<file path="src/rtl/button_event_arbiter.sv">
// rtl/button_event_arbiter.sv - round-robin arbiter serializing button press pulses into one event stream
//
// Latches one-cycle press pulses per channel, grants pending channels
// round-robin, and offers one event at a time over a valid/ready handshake.
// After an event is accepted, that channel ignores new pulses for LOCKOUT
// cycles.
//
// Ports:
//   clk          system clock, rising edge
//   reset        asynchronous active-low reset
//   btn_pulse    [N]    one-cycle press pulses, one bit per channel
//   evt_valid    event offered
//   evt_ready    consumer accepts the offered event
//   evt_id       [IDW]  channel index of the offered event
//   pending      [N]    latched presses not yet accepted
//   busy         offer in progress or any press pending
//   overrun_cnt  [CNTW] saturating count of cycles with dropped presses
//                (only when BTN_OVERRUN_CNT_EN is defined)
//
// Optional feature macro: BTN_OVERRUN_CNT_EN
module button_event_arbiter #(
  parameter int N       = 4,
  parameter int IDW     = 2,
  parameter int LOCKOUT = 16,
  parameter int CNTW    = 8
) (
  input  logic            clk,
  input  logic            reset,
  input  logic [N-1:0]    btn_pulse,
  output logic            evt_valid,
  input  logic            evt_ready,
  output logic [IDW-1:0]  evt_id,
  output logic [N-1:0]    pending,
  output logic            busy
`ifdef BTN_OVERRUN_CNT_EN
  ,
  output logic [CNTW-1:0] overrun_cnt
`endif
);

  localparam logic [0:0] S_IDLE  = 1'b0;
  localparam logic [0:0] S_OFFER = 1'b1;

  // Lock counter must hold LOCKOUT itself; LOCKOUT=0 still needs one bit.
  localparam int              LW        = (LOCKOUT > 0) ? $clog2(LOCKOUT + 1) : 1;
  localparam logic [LW-1:0]   LOCK_LOAD = LW'(LOCKOUT);

  logic [0:0]     state;
  logic [IDW-1:0] last_grant;
  logic [LW-1:0]  lock [N];
  logic           accept;
  logic [N-1:0]   acc_vec;
  logic [IDW-1:0] sel_id;
  logic           sel_found;

  assign evt_valid = (state == S_OFFER);
  assign accept    = evt_valid && evt_ready;
  assign busy      = (state == S_OFFER) || (pending != '0);

  always_comb begin
    acc_vec = '0;
    for (int i = 0; i < N; i++) begin
      acc_vec[i] = accept && (evt_id == IDW'(i));
    end
  end

  // Round-robin search starting just after last_grant. Walking from the
  // farthest candidate to the nearest lets the nearest set bit win.
  always_comb begin
    int             cand;
    logic [IDW-1:0] cand_id;
    sel_id    = '0;
    sel_found = 1'b0;
    cand      = 0;
    cand_id   = '0;
    for (int k = N; k >= 1; k--) begin
      cand    = (int'(last_grant) + k) % N;
      cand_id = IDW'(cand);
      if (pending[cand_id]) begin
        sel_id    = cand_id;
        sel_found = 1'b1;
      end
    end
  end

  // Capture and lockout. A pulse on the channel being accepted sees
  // pending=1 and is dropped; the clear takes priority.
  always_ff @(posedge clk or negedge reset) begin
    if (!reset) begin
      pending <= '0;
      for (int i = 0; i < N; i++) begin
        lock[i] <= '0;
      end
    end else begin
      for (int i = 0; i < N; i++) begin
        if (acc_vec[i]) begin
          pending[i] <= 1'b0;
          lock[i]    <= LOCK_LOAD;
        end else begin
          if (btn_pulse[i] && !pending[i] && (lock[i] == '0)) begin
            pending[i] <= 1'b1;
          end
          if (lock[i] != '0) begin
            lock[i] <= lock[i] - LW'(1);
          end
        end
      end
    end
  end

  // Grant decision uses registered pending only, so same-cycle pulses
  // wait for the next arbitration.
  always_ff @(posedge clk or negedge reset) begin
    if (!reset) begin
      state      <= S_IDLE;
      evt_id     <= '0;
      last_grant <= IDW'(N - 1);
    end else begin
      case (state)
        S_IDLE: begin
          if (sel_found) begin
            evt_id <= sel_id;
            state  <= S_OFFER;
          end
        end
        S_OFFER: begin
          if (evt_ready) begin
            last_grant <= evt_id;
            state      <= S_IDLE;
          end
        end
        default: state <= S_IDLE;
      endcase
    end
  end

`ifdef BTN_OVERRUN_CNT_EN
  logic overrun_hit;
  assign overrun_hit = |(btn_pulse & pending);

  // Counts cycles with at least one dropped press, not individual drops.
  always_ff @(posedge clk or negedge reset) begin
    if (!reset) begin
      overrun_cnt <= '0;
    end else if (overrun_hit && (overrun_cnt != '1)) begin
      overrun_cnt <= overrun_cnt + CNTW'(1);
    end
  end
`endif

endmodule

</file>
<file path="config.mk">
export PLATFORM = asap7
export DESIGN_NAME = button_event_arbiter
export DESIGN_NICKNAME = d
export VERILOG_FILES = /design/src/rtl/button_event_arbiter.sv
export SDC_FILE = /design/constraint.sdc
export NUM_CORES = 1
export LEC_CHECK = 0
export BUFFER_PORTS_ARGS = -buffer_cell BUFx2_ASAP7_75t_R
export CAP_MARGIN = 0
export CORE_ASPECT_RATIO = 1.5
export CORE_MARGIN = 1.5
export CORE_UTILIZATION = 63
export CORNER = TC
export CTS_CLUSTER_DIAMETER = 8
export DETAILED_ROUTE_END_ITERATION = 16
export PLACE_DENSITY = 0.88
export SETUP_SLACK_MARGIN = 50.0
export SLEW_MARGIN = 10
export SYNTH_ARGS = -nofsm -noshare
export SYNTH_HDL_FRONTEND = slang
export SYNTH_SLANG_ARGS = --single-unit
</file>
<file path="constraint.sdc">
# times in ps, capacitances in fF
create_clock -name clk -period 640 [get_ports clk]
set_clock_uncertainty 15 [all_clocks]
set_input_delay 32 -clock clk [delete_from_list [all_inputs] [get_ports clk]]
set_output_delay 32 -clock clk [all_outputs]
set_load 2 [all_outputs]
</file>
; After elaboration in Yosys (flattened, before gate mapping)
; Cells that the tools add are included.
; W data, S select, Z words.
[word_totals]
ff_bits = 29
latchBits = 0
ramBits = 0
mem_bits_ro = 0
input_bits = 7
wordCells = 100
n_memories = 0
[classes]
n_addsub = 8
multipliers = 0
div_mod_pow = 0
order_cmp = 4
eq_ne = 3
shifts = 0
n_mux = 35
bitwise = 1
reduce_logical = 38
[op_table]
columns = cell, n
row1 = $mux W5, 8
row2 = $logic_not A5 Y1, 4
row3 = $reduce_bool A5 Y1, 4
row4 = $sub A5 B1 Y5 const B, 4
row5 = $mux W1, 18
row6 = $reduce_bool A2 Y1, 8
row7 = $logic_and A1 B1 Y1, 13
row8 = $lt A2 B3 Y1 const B, 4
row9 = $bmux W1 S2, 4
row10 = $mux W2, 4
row11 = $add A2 B1 Y2 const B, 2
row12 = $add A2 B2 Y2 const B, 2
row13 = $eq A2 B2 Y1 const B, 2
row14 = $logic_not A1 Y1, 4
row15 = $reduce_and A2 Y1, 2
row16 = $reduce_bool A4 Y1, 1
row17 = $eq A2 B1 Y1 const B, 1
row18 = $logic_not A2 Y1, 1
row19 = $pmux W1 S2, 1
row20 = $logic_or A1 B1 Y1, 1
row21 = $not A1 Y1, 1

; Logic depth before layout (Yosys ltp)
; Gate-level depths: netlist of run 1.
[logic_depth]
depth_word = 9
ltp_mapped = 5
depth_no_buf = 5

; Least setup slack after synthesis of run 1
; No wires, ideal clock.
[synth_timing]
path_kind = reg-to-reg
startpoint = reg last_grant[0]
endpoint = reg evt_id[0]
setup_time_ps = 8.6
arrival_ps = 205.7
t_required_ps = 616.4
slack_ps = 410.6
stages_incl_launch_ff = 6
path_buffers = 0
period_less_slack_ps = 229.4
cell_sequence = DFFASRHQNx1 -> INVx2 -> AND3x1 -> OR4x1 -> OR2x2 -> AO221x2
[synth_between]
elab_chain_len = 8
elab_cells_between_ends = 21
cone_classes = 4 x add/sub / 16 x mux / 1 x reduce/logical
[synth_rtl]
columns = element, line_no
row1 = start: declaration, 49  ; logic [IDW-1:0] last_grant;
row2 = start signal: assignment, 117  ; last_grant <= IDW'(N - 1);
row3 = start signal: assignment, 128  ; last_grant <= evt_id;
row4 = $add A2 B1 Y2, 77  ; cand = (int'(last_grant) + k) % N;
row5 = $bmux W1 S2, 79  ; if (pending[cand_id]) begin
row6 = $mux W1 (not written as such), 79
row7 = $mux W1 (4 in series), 79
row8 = $reduce_and A2 Y1 (no source line), -
row9 = end signal: assignment, 122  ; evt_id <= sel_id;
row10 = end: declaration, 32  ; output logic [IDW-1:0] evt_id,
; Several ways; a longest one is shown, not always the timed one. The select of a mux whose other input is x is not followed.
; A chain may end at the register's enable or synchronous reset.

; Worst setup path after layout of run 1
[layout_timing]
startpoint = reg pending[0]
endpoint = out busy
[layout_between]
elab_chain_len = 2
[layout_rtl]
columns = element, line_no
row1 = start: declaration, 33  ; output logic [N-1:0] pending,
row2 = start signal: assignment, 90  ; pending <= '0;
row3 = start signal: indexed assignment, 97  ; pending[i] <= 1'b0;
row4 = start signal: indexed assignment, 101  ; pending[i] <= 1'b1;
row5 = $reduce_bool A4 Y1, 58  ; assign busy = (state == S_OFFER) || (pending != '0);
row6 = $logic_or A1 B1 Y1, 58
row7 = end: declaration, 34  ; output logic busy
; No other way between the ends.

==> impl_metrics.toml, run 1 <==
[outcome]
status = "finished, final reports clean"

[sta]
hold_viol = 0
setup_viol = 0
period_share_pct = 42.1
tns_ps = 0
whs_ps = 12.2
slew_violations = 0
max_freq_mhz = 3720
finalWorstSetupSlack_ps = 371
relSlewSlack_pct = 62.0
worst_pin_slew_ps = 122
rsz0062_at_grt = "no"
layout_min_cycle_time_ps = 269

[pwr]
leakage_nw = 15.8
p_clk_share_pct = 11.4
max-vdd-ir-drop_mv = 3.32
comb_power_share_pct = 45.2
switching_share_pct = 38.2
powerDensity_mw_per_mm2 = 10800
p_int_w = 0.000172
switching_power_w = 0.000106
pwr-share-seq_pct = 43.4

[synthesis]
yosys_warnings = 1
ys_ff_latch = 29
netlist.top_cell.by_area = "DFFASRHQNx1"
synthCells = 140
ys_seq_area_share_pct = 52.6
ys_top_cells_by_area = "DFFASRHQNx1 53%, AND3x1 10%, OA21x2 7.3%"
synth_area_um2 = 20.9
synth_top_area_share_pct = 52.6
yosysUniqueCellTypes = 23
synth_area_per_cell_um2 = 0.149

[floorplan]
die_width_um = 7.70
core_area_um2 = 31.3
rows = 25
die-area_um2 = 77.4
start_util_pct = 66.7
io_pins = 15
die_h_um = 10.1

[setup_path]
cp_slowest_cell = "DFFASRHQNx1"
max_stage_delay_ps = 84
cp_cell_sequence = "AND4x2, NAND2x1, BUFx2"
worstReg2RegStart = "last_grant[0]"
critPathArrivalTime_ps = 222
endpoint_kind = "primary output"
r2r_cells = 5
cp_num_buf_inv = 1
r2r_setup_slack_ps = 393
cp_top_family = "flip-flops"
path_class = "reg -> out"
required_ps = 593
path_max_fanout = 5
regToRegEndpoint = "evt_id[0]"
worstSetupStartpoint = "pending[0]"
cp-start-kind = "flop"

[global_routing]
grt_use_total_pct = 5.97
grt_pass1_vias = 1343
grt_overflow = 0
grt_start_max_net_pins = 27
grt_pass1_wl_um = 596

[clock_tree]
worstSkewPairLatency_ps = 49
cts_sinks = 29
cts_tree = "done"
postCtsSetupBuffers = 0
path_clk_slew_ps = 27
htree_levels = 2
clockBufferDepth = 2
cts_buffers = 5
root_buffer = "BUFx2"

[worst_hold_path]
min_path_type = "in -> async"

[routing]
vias = 1480
wl_m2_um = 123
antenna_left = 0
viasPerCell = 5.99
wirelength_um = 350
drt_first_pass_iters = 3
drc = 0
dr.first_iter.drc_count = 43
route.m4.wl_um = 38
wl_m3_um = 179
post_drt_wl_per_cell_um = 1.42

[finish]
drive_gt1_share_pct = 34.0
area_delta_synth_final_pct = 23.4
nFillCells = 138
n_antenna_cell = 0
stdcell_count = 247
multi_input_area_um2 = 9.04
seqCellArea_um2 = 11.0
layout.nets = 204

[placed_design]
gp_congestion = 0.553
place_inst = 232
dp_hpwl_um = 263
portBuffers = 14
dp_worst_setup_slack_ps = 401

[job]
drv_cap = 0
==> worst reg2reg max path, stage delays in order (launching register included) <==
cell and delay [ps]:
DFFASRHQNx1 79, INVx2 22, AND3x1 23, OR4x1 43, OR2x2 27, AO221x2 33
==> through the flow <==
| step | power [W] | util [%] | cell area [µm²] |
|---|---|---|---|
| after global placement | 0.000242 | 78.5 | 24.6 |
| after global routing | 0.000288 | 82.3 | 25.8 |
| after detailed placement | 0.000246 | 78.5 | 24.6 |
| after floorplan | 0.000225 | - | 22.1 |
| final | 0.000278 | 82.3 | 25.8 |
| after CTS | 0.000278 | 81.6 | 25.6 |
==> worst max-delay path by stage <==
stage	end	slack, ps	cells past startpoint
after floorplan	evt_id[0]	411	5
after global placement	evt_id[0]	407	5
after detailed placement	evt_id[0]	401	5
after CTS	busy	370	3
after global routing	busy	363	3
final	busy	371	3
==> cells by family (layout without fill, tap and decap cells) <==
family,count (synthesis),after routing,synth area share (%)
and+or+nand+nor,61,61,26.3
AOI/OAI and AO/OA,33,33,17.0
DFF,29,29,52.6
buffers and inverters,16,45,3.91
other,1,29,0.209
==> flip-flops by register name, summed over array words and instances, names as in the netlist <==
name and flops:
evt_valid 1, lock 20, last_grant 2, pending 4
evt_id 2
==> Yosys cell counts (all sizes together) <==
master,count
DFFASRHQN,29
AND3,24
INV,16
OA21,15
AND2,10
NOR2,9
AO21,6
NAND2,5
AOI21,4
OAI21,4
OR2,4
AND4,3
OR3,3
AO221,2
OR4,2
AO32,1
NOR3,1
OA211,1
TIEHI,1
==> power by group through the flow <==
stage,Combinational [W],Sequential (W),Clock (W)
3_3_place_gp,0.000121,0.000121,0
2_1_floorplan,0.000107,0.000118,0
5_1_grt,0.000131,0.000123,0.0000340
6_report,0.000126,0.000121,0.0000317
3_5_place_dp,0.000124,0.000122,0
4_1_cts,0.000125,0.000121,0.0000320
==> layout by cell type (no fill, tap or decap) <==
master       instances
BUFx8                1
OR4x1                2
AO21x1               6
DFFASRHQNx1         29
OR2x2                4
OR3x1                3
NOR2x1               9
AO221x2              2
OAI21x1              4
AND3x1              24
INVx2                3
INVx3                1
BUFx2               28
INVx4                1
TIEHIx1             29
AOI21x1              4
AND4x1               2
OA211x2              1
OA21x2              15
NAND2x1              5
INVx1               11
AO32x1               1
AND4x2               1
AND2x2              10
NOR3x1               1
==> timing repair <==
action                                 4_1_cts  5_1_grt
hold buffers                                 5        3
endpoints found under the hold margin       29        3
resized for setup                            0        0
==> metal layers <==
layer / vias to the layer above / GRT usage (%) / share of wire (%)
M6: 0 / 0 / 0
M7: - / 0 / 0
M3: 95 / 11.6 / 51
M4: 10 / 2.69 / 11
M2: 811 / 12.5 / 35
M1: 564 / - / -
M5: 0 / 2.48 / 2.3
==> area by class of cell <==
cell class | instances | area share (%)
clock buffer | 7 | 2.37
inverter | 16 | 3.17
tap | 50 | 5.65
timing repair buffer | 22 | 6.22
sequential | 29 | 42.6
tie | 29 | 4.92
multi-input combinational | 94 | 35.0
Power figures use the tool's default switching activity.
==> run 2: changes to the inputs <==
Settings changed: CORE_UTILIZATION 63 to 53, PLACE_DENSITY 0.88 to 0.79.
Clock period 640 ps to 240 ps, I/O delays scaled along.
==> run 2 against run 1 <==
The flow now finishes with violations (setup timing). Die area grew 12%. Via count grew 16%. Setup slack got worse by 370 ps. Clock power increased to 3.4 times the previous value. Flip-flop and latch count is the same. Sequential power rose to 2.5 times the previous value. Clock-buffer cell count up 1. Largest cell class unchanged.
==> impl_metrics.toml, run 2 (same netlist as run 1, synthesis figures left out) <==
[sta]
setup_viol = 1
hold_viol = 0
max_freq_mhz = 4120
whs_ps = 2.64
layout_min_cycle_time_ps = 243
worst_pin_slew_ps = 62.1
rsz0062_at_grt = "yes"
tns_ps = -2.54
relSlewSlack_pct = 80.6
period_share_pct = 101
slew_violations = 0
finalWorstSetupSlack_ps = -2.54

[routing]
drt_first_pass_iters = 4
vias = 1713
route.m4.wl_um = 44
wl_m3_um = 252
wirelength_um = 447
antenna_left = 0
dr.first_iter.drc_count = 23
post_drt_wl_per_cell_um = 1.51
drc = 0
viasPerCell = 5.79
wl_m2_um = 139

[setup_path]
critPathArrivalTime_ps = 271
required_ps = 269
path_class = "reg -> reg"
cp_slowest_cell = "DFFASRHQNx1"
cp-start-kind = "flop"
cp_cell_sequence = "BUFx3, AND3x1, OR4x1, OR2x2, AO221x2"
max_stage_delay_ps = 78
path_max_fanout = 4
endpoint_kind = "flop"

[finish]
final_common_cell = "BUFx3"
nFillCells = 154
regMostFlops = "lock"
drive_gt1_share_pct = 51.2
largest_reg_flops = 20
area_delta_synth_final_pct = 51.2
n_antenna_cell = 0
reg_top3 = "lock: 20 flops, pending: 4 flops"
layout.nets = 246
final_cell_mix = "32 x BUFx3, 29 x DFFASRHQNx1, 29 x TIEHIx1, 27 x BUFx2, 20 x AND3x1"
stdcell_count = 296

[job]
drv_cap = 0

[placed_design]
dp_hpwl_um = 293
gp_congestion = 0.575
portBuffers = 14
place_inst = 250

[global_routing]
grt_use_total_pct = 6.56
grt_pass1_wl_um = 743
grt_pass1_vias = 1668
grt_start_max_net_pins = 17
grt_overflow = 0

[pwr]
p_clk_share_pct = 11.1
p_int_w = 0.000637
max-vdd-ir-drop_mv = 12.4
powerDensity_mw_per_mm2 = 31100
leakage_nw = 23.6
pwr-share-seq_pct = 31.1
switching_power_w = 0.000346
comb_power_share_pct = 57.8
switching_share_pct = 35.2

[clock_tree]
cts_sinks = 29
cts_tree = "done"
root_buffer = "BUFx2"
worstSkewPairLatency_ps = 50
cts_buffers = 5
path_clk_slew_ps = 30
clockBufferDepth = 2
htree_levels = 2

[floorplan]
die_h_um = 10.7
rows = 28
die_width_um = 8.13
start_util_pct = 54.4
die-area_um2 = 86.9
core_area_um2 = 38.4
io_pins = 15

[outcome]
status = "complete, but fails checks"
violations = "setup timing"

[worst_hold_path]
min_path_type = "in -> reg"
[run 2: power groups by stage]
| stage | logic [W] | registers [W] | clock network (W) |
|---|---|---|---|
| 2_1_floorplan | 0.000302 | 0.000318 | 0 |
| 3_3_place_gp | 0.000400 | 0.000305 | 0 |
| 3_5_place_dp | 0.000409 | 0.000309 | 0 |
| 4_1_cts | 0.000541 | 0.000304 | 0.000108 |
| 5_1_grt | 0.000590 | 0.000310 | 0.000113 |
| 6_report | 0.000569 | 0.000306 | 0.000109 |
[run 2: path summary, 6_finish.rpt]
path	endpoint	slack, ps	start	cells past startpoint
worst min-delay path	last_grant[0]	3	evt_ready	4
max in group asynchronous	last_grant[1]	155	reset	5
worst max register to register	evt_id[0]	-3	pending[2]	5
worst min register to register	lock[19]	54	lock[19]	1
min in group asynchronous	lock[11]	8	reset	5
worst max-delay path	evt_id[0]	-3	pending[2]	5
[run 2: worst max-delay path: cells and delay by family, from the launching register on]
family | cells | cell delay [ps]
AND/OR/NAND/NOR | 3 | 83
AO/OA/AOI/OAI | 1 | 32
flip-flops | 1 | 78
buffers and inverters | 1 | 29
[run 2: layer usage]
layer	part of all wire, %	track usage, %	up-vias
M1	-	-	649
M2	31	12.6	954
M3	56	14.5	97
M4	9.8	2.57	13
M5	2.2	1.97	0
M6	0	0	0
M7	0	0	-
[run 2: cell type report]
class | instances | area (µm²) | area share, %
Clock buffer | 8 | 0.846 | 2.68
Inverter | 16 | 0.860 | 2.72
Multi-Input combinational cell | 94 | 10.0 | 31.8
Sequential cell | 29 | 11.0 | 34.8
Tap cell | 56 | 1.63 | 5.17
Tie cell | 29 | 1.27 | 4.02
Timing Repair Buffer | 64 | 5.93 | 18.8
[run 2: repair_timing]
item                       CTS  global route
hold endpoints to repair    36             0
hold buffers                14             0
resized for setup           20            12
setup endpoints to repair   35            36
pin swaps                    6            11
setup buffers               22             2
[run 2: metrics by stage]
| stage | total power (W) | instance area [µm²] | util, % | worst slack (ps) |
|---|---|---|---|---|
| 6_report | 0.000983 | 31.6 | 82.3 | -2.54 |
| 2_1_floorplan | 0.000620 | 22.5 | - | 12.2 |
| 4_1_cts | 0.000953 | 31.0 | 80.8 | 1.45 |
| 3_5_place_dp | 0.000718 | 26.2 | 68.3 | 10.4 |
| 5_1_grt | 0.00101 | 31.6 | 82.3 | -5.09 |
| 3_3_place_gp | 0.000705 | 26.2 | 68.3 | 13.3 |
==> run 3: changes to the inputs <==
Settings changed: BUFFER_PORTS_ARGS -buffer_cell BUFx2_ASAP7_75t_R to -buffer_cell BUFx4_ASAP7_75t_R, TNS_END_PERCENT set to 50.
==> run 3 against run 2 <==
The flow still finishes with violations (setup timing). Die area stayed put. Sequential power hardly changed. Critical path type is now reg -> out. Highest routed layer unchanged. Via count is 5.8% lower. Clock-buffer cell count is 1 lower.
==> impl_metrics.toml, run 3 (same netlist as run 1, synthesis figures left out) <==
[outcome]
status = "complete, but fails checks"
violations = "setup timing"

[pwr]
comb_power_share_pct = 58.2
switching_power_w = 0.000335
p_clk_share_pct = 9.1
pwr-share-seq_pct = 32.7
max-vdd-ir-drop_mv = 11.3
powerDensity_mw_per_mm2 = 30400
p_int_w = 0.000606
leakage_nw = 23.2
switching_share_pct = 35.6

[setup_path]
worstReg2RegStart = "last_grant[0]"
worstSetupStartpoint = "pending[0]"
cp-start-kind = "flop"
path_class = "reg -> out"
required_ps = 213
endpoint_kind = "primary output"
r2r_setup_slack_ps = 2
path_max_fanout = 5
critPathArrivalTime_ps = 213

[finish]
post-route-util_pct = 80.7
reg_top3 = "lock: 20 flops, pending: 4 flops"
final_cell_mix = "32 x BUFx3, 29 x DFFASRHQNx1, 29 x TIEHIx1, 20 x AND3x1, 15 x OA21x2"
fin_area_um2 = 31.0
final_common_cell = "BUFx3"
layout.nets = 239
nFillCells = 170
area_delta_synth_final_pct = 48.3
drive_gt1_share_pct = 49.1
regMostFlops = "lock"
n_antenna_cell = 0
largest_reg_flops = 20

[global_routing]
grt_pass1_vias = 1596
grt_start_max_net_pins = 30
grt_use_total_pct = 6.05
grt_pass1_wl_um = 679
grt_overflow = 0

[placed_design]
placed_area_um2 = 26.5
dp_worst_setup_slack_ps = 5.95
gp_congestion = 0.565
portBuffers = 14
dp_hpwl_um = 280

[sta]
rsz0062_at_grt = "yes"
period_share_pct = 100
worst_pin_slew_ps = 131
slew_violations = 0
finalWorstSetupSlack_ps = -0.407
layout_min_cycle_time_ps = 240
relSlewSlack_pct = 59.0
max_freq_mhz = 4160
setup_viol = 1
hold_viol = 0

[job]
drv_cap = 0

[routing]
antenna_left = 0
wirelength_um = 421
drc = 0
post_drt_wl_per_cell_um = 1.46
viasPerCell = 5.60
dr.first_iter.drc_count = 34
vias = 1614
drt_first_pass_iters = 4

[clock_tree]
cts_buffers = 5
worstSkewPairLatency_ps = 49
root_buffer = "BUFx2"
cts_sinks = 29
path_clk_slew_ps = 27
cts_tree = "done"
htree_levels = 2
clockBufferDepth = 2

[floorplan]
die_width_um = 8.13
die_h_um = 10.7
start_util_pct = 54.4
rows = 28
core_area_um2 = 38.4
io_pins = 15
die-area_um2 = 86.9

[worst_hold_path]
min_path_type = "in -> async"
-- run 3: area by class of cell --
class	instances	area (µm²)	area share, %
Clock buffer	7	0.612	1.98
Inverter	16	0.889	2.87
Multi-Input combinational cell	94	10.0	32.4
Sequential cell	29	11.0	35.5
Tap cell	56	1.63	5.27
Tie cell	29	1.27	4.09
Timing Repair Buffer	57	5.54	17.9
-- run 3: repair_timing --
item | CTS | global route
pin swaps | 13 | 23
setup buffers | 16 | 8
setup endpoints to repair | 35 | 37
hold buffers | 7 | 1
resized for setup | 22 | 11
hold endpoints to repair | 36 | 1
-- run 3: worst max-delay path, stage by stage (launching register included) --
cell and delay, ps:
DFFASRHQNx1 82, AND4x2 46, NAND2x1 14, BUFx4f 22
-- run 3: metal layers --
metal	global-route usage [%]	vias up	routed length, µm
M7	0	-	0
M6	0	0	0
M5	2.06	0	10
M4	3.04	11	39
M3	13.4	76	234
M2	10.8	893	136
M1	-	634	-
-- run 3: final timing paths --
kind	cells after the start	endpoint
setup / recovery	3	busy
min in group clk	4	pending[2]
hold reg to reg	1	lock[4]
max in group asynchronous	3	last_grant[0]
setup reg to reg	5	evt_id[0]
hold / removal	3	pending[2]
-- run 3: power groups by stage --
stage               logic [W]  registers (W)  clock network [W]
finish               0.000547       0.000308          0.0000856
CTS                  0.000509       0.000305          0.0000853
floorplan            0.000302       0.000317                  0
global placement     0.000411       0.000304                  0
detailed placement   0.000416       0.000309                  0
global route         0.000567       0.000312          0.0000911
-- run 3: per-stage QoR --
stage | TNS (ps) | power, W | std cells | hold slack, ps
2_1_floorplan | 0 | 0.000619 | 168 | -29.7
5_1_grt | -6.12 | 0.000970 | 288 | 0.928
4_1_cts | -2.68 | 0.000900 | 279 | 1.14
3_5_place_dp | 0 | 0.000725 | 249 | 13.5
6_report | -0.407 | 0.000940 | 288 | 2.97
3_3_place_gp | 0 | 0.000715 | 249 | 13.1
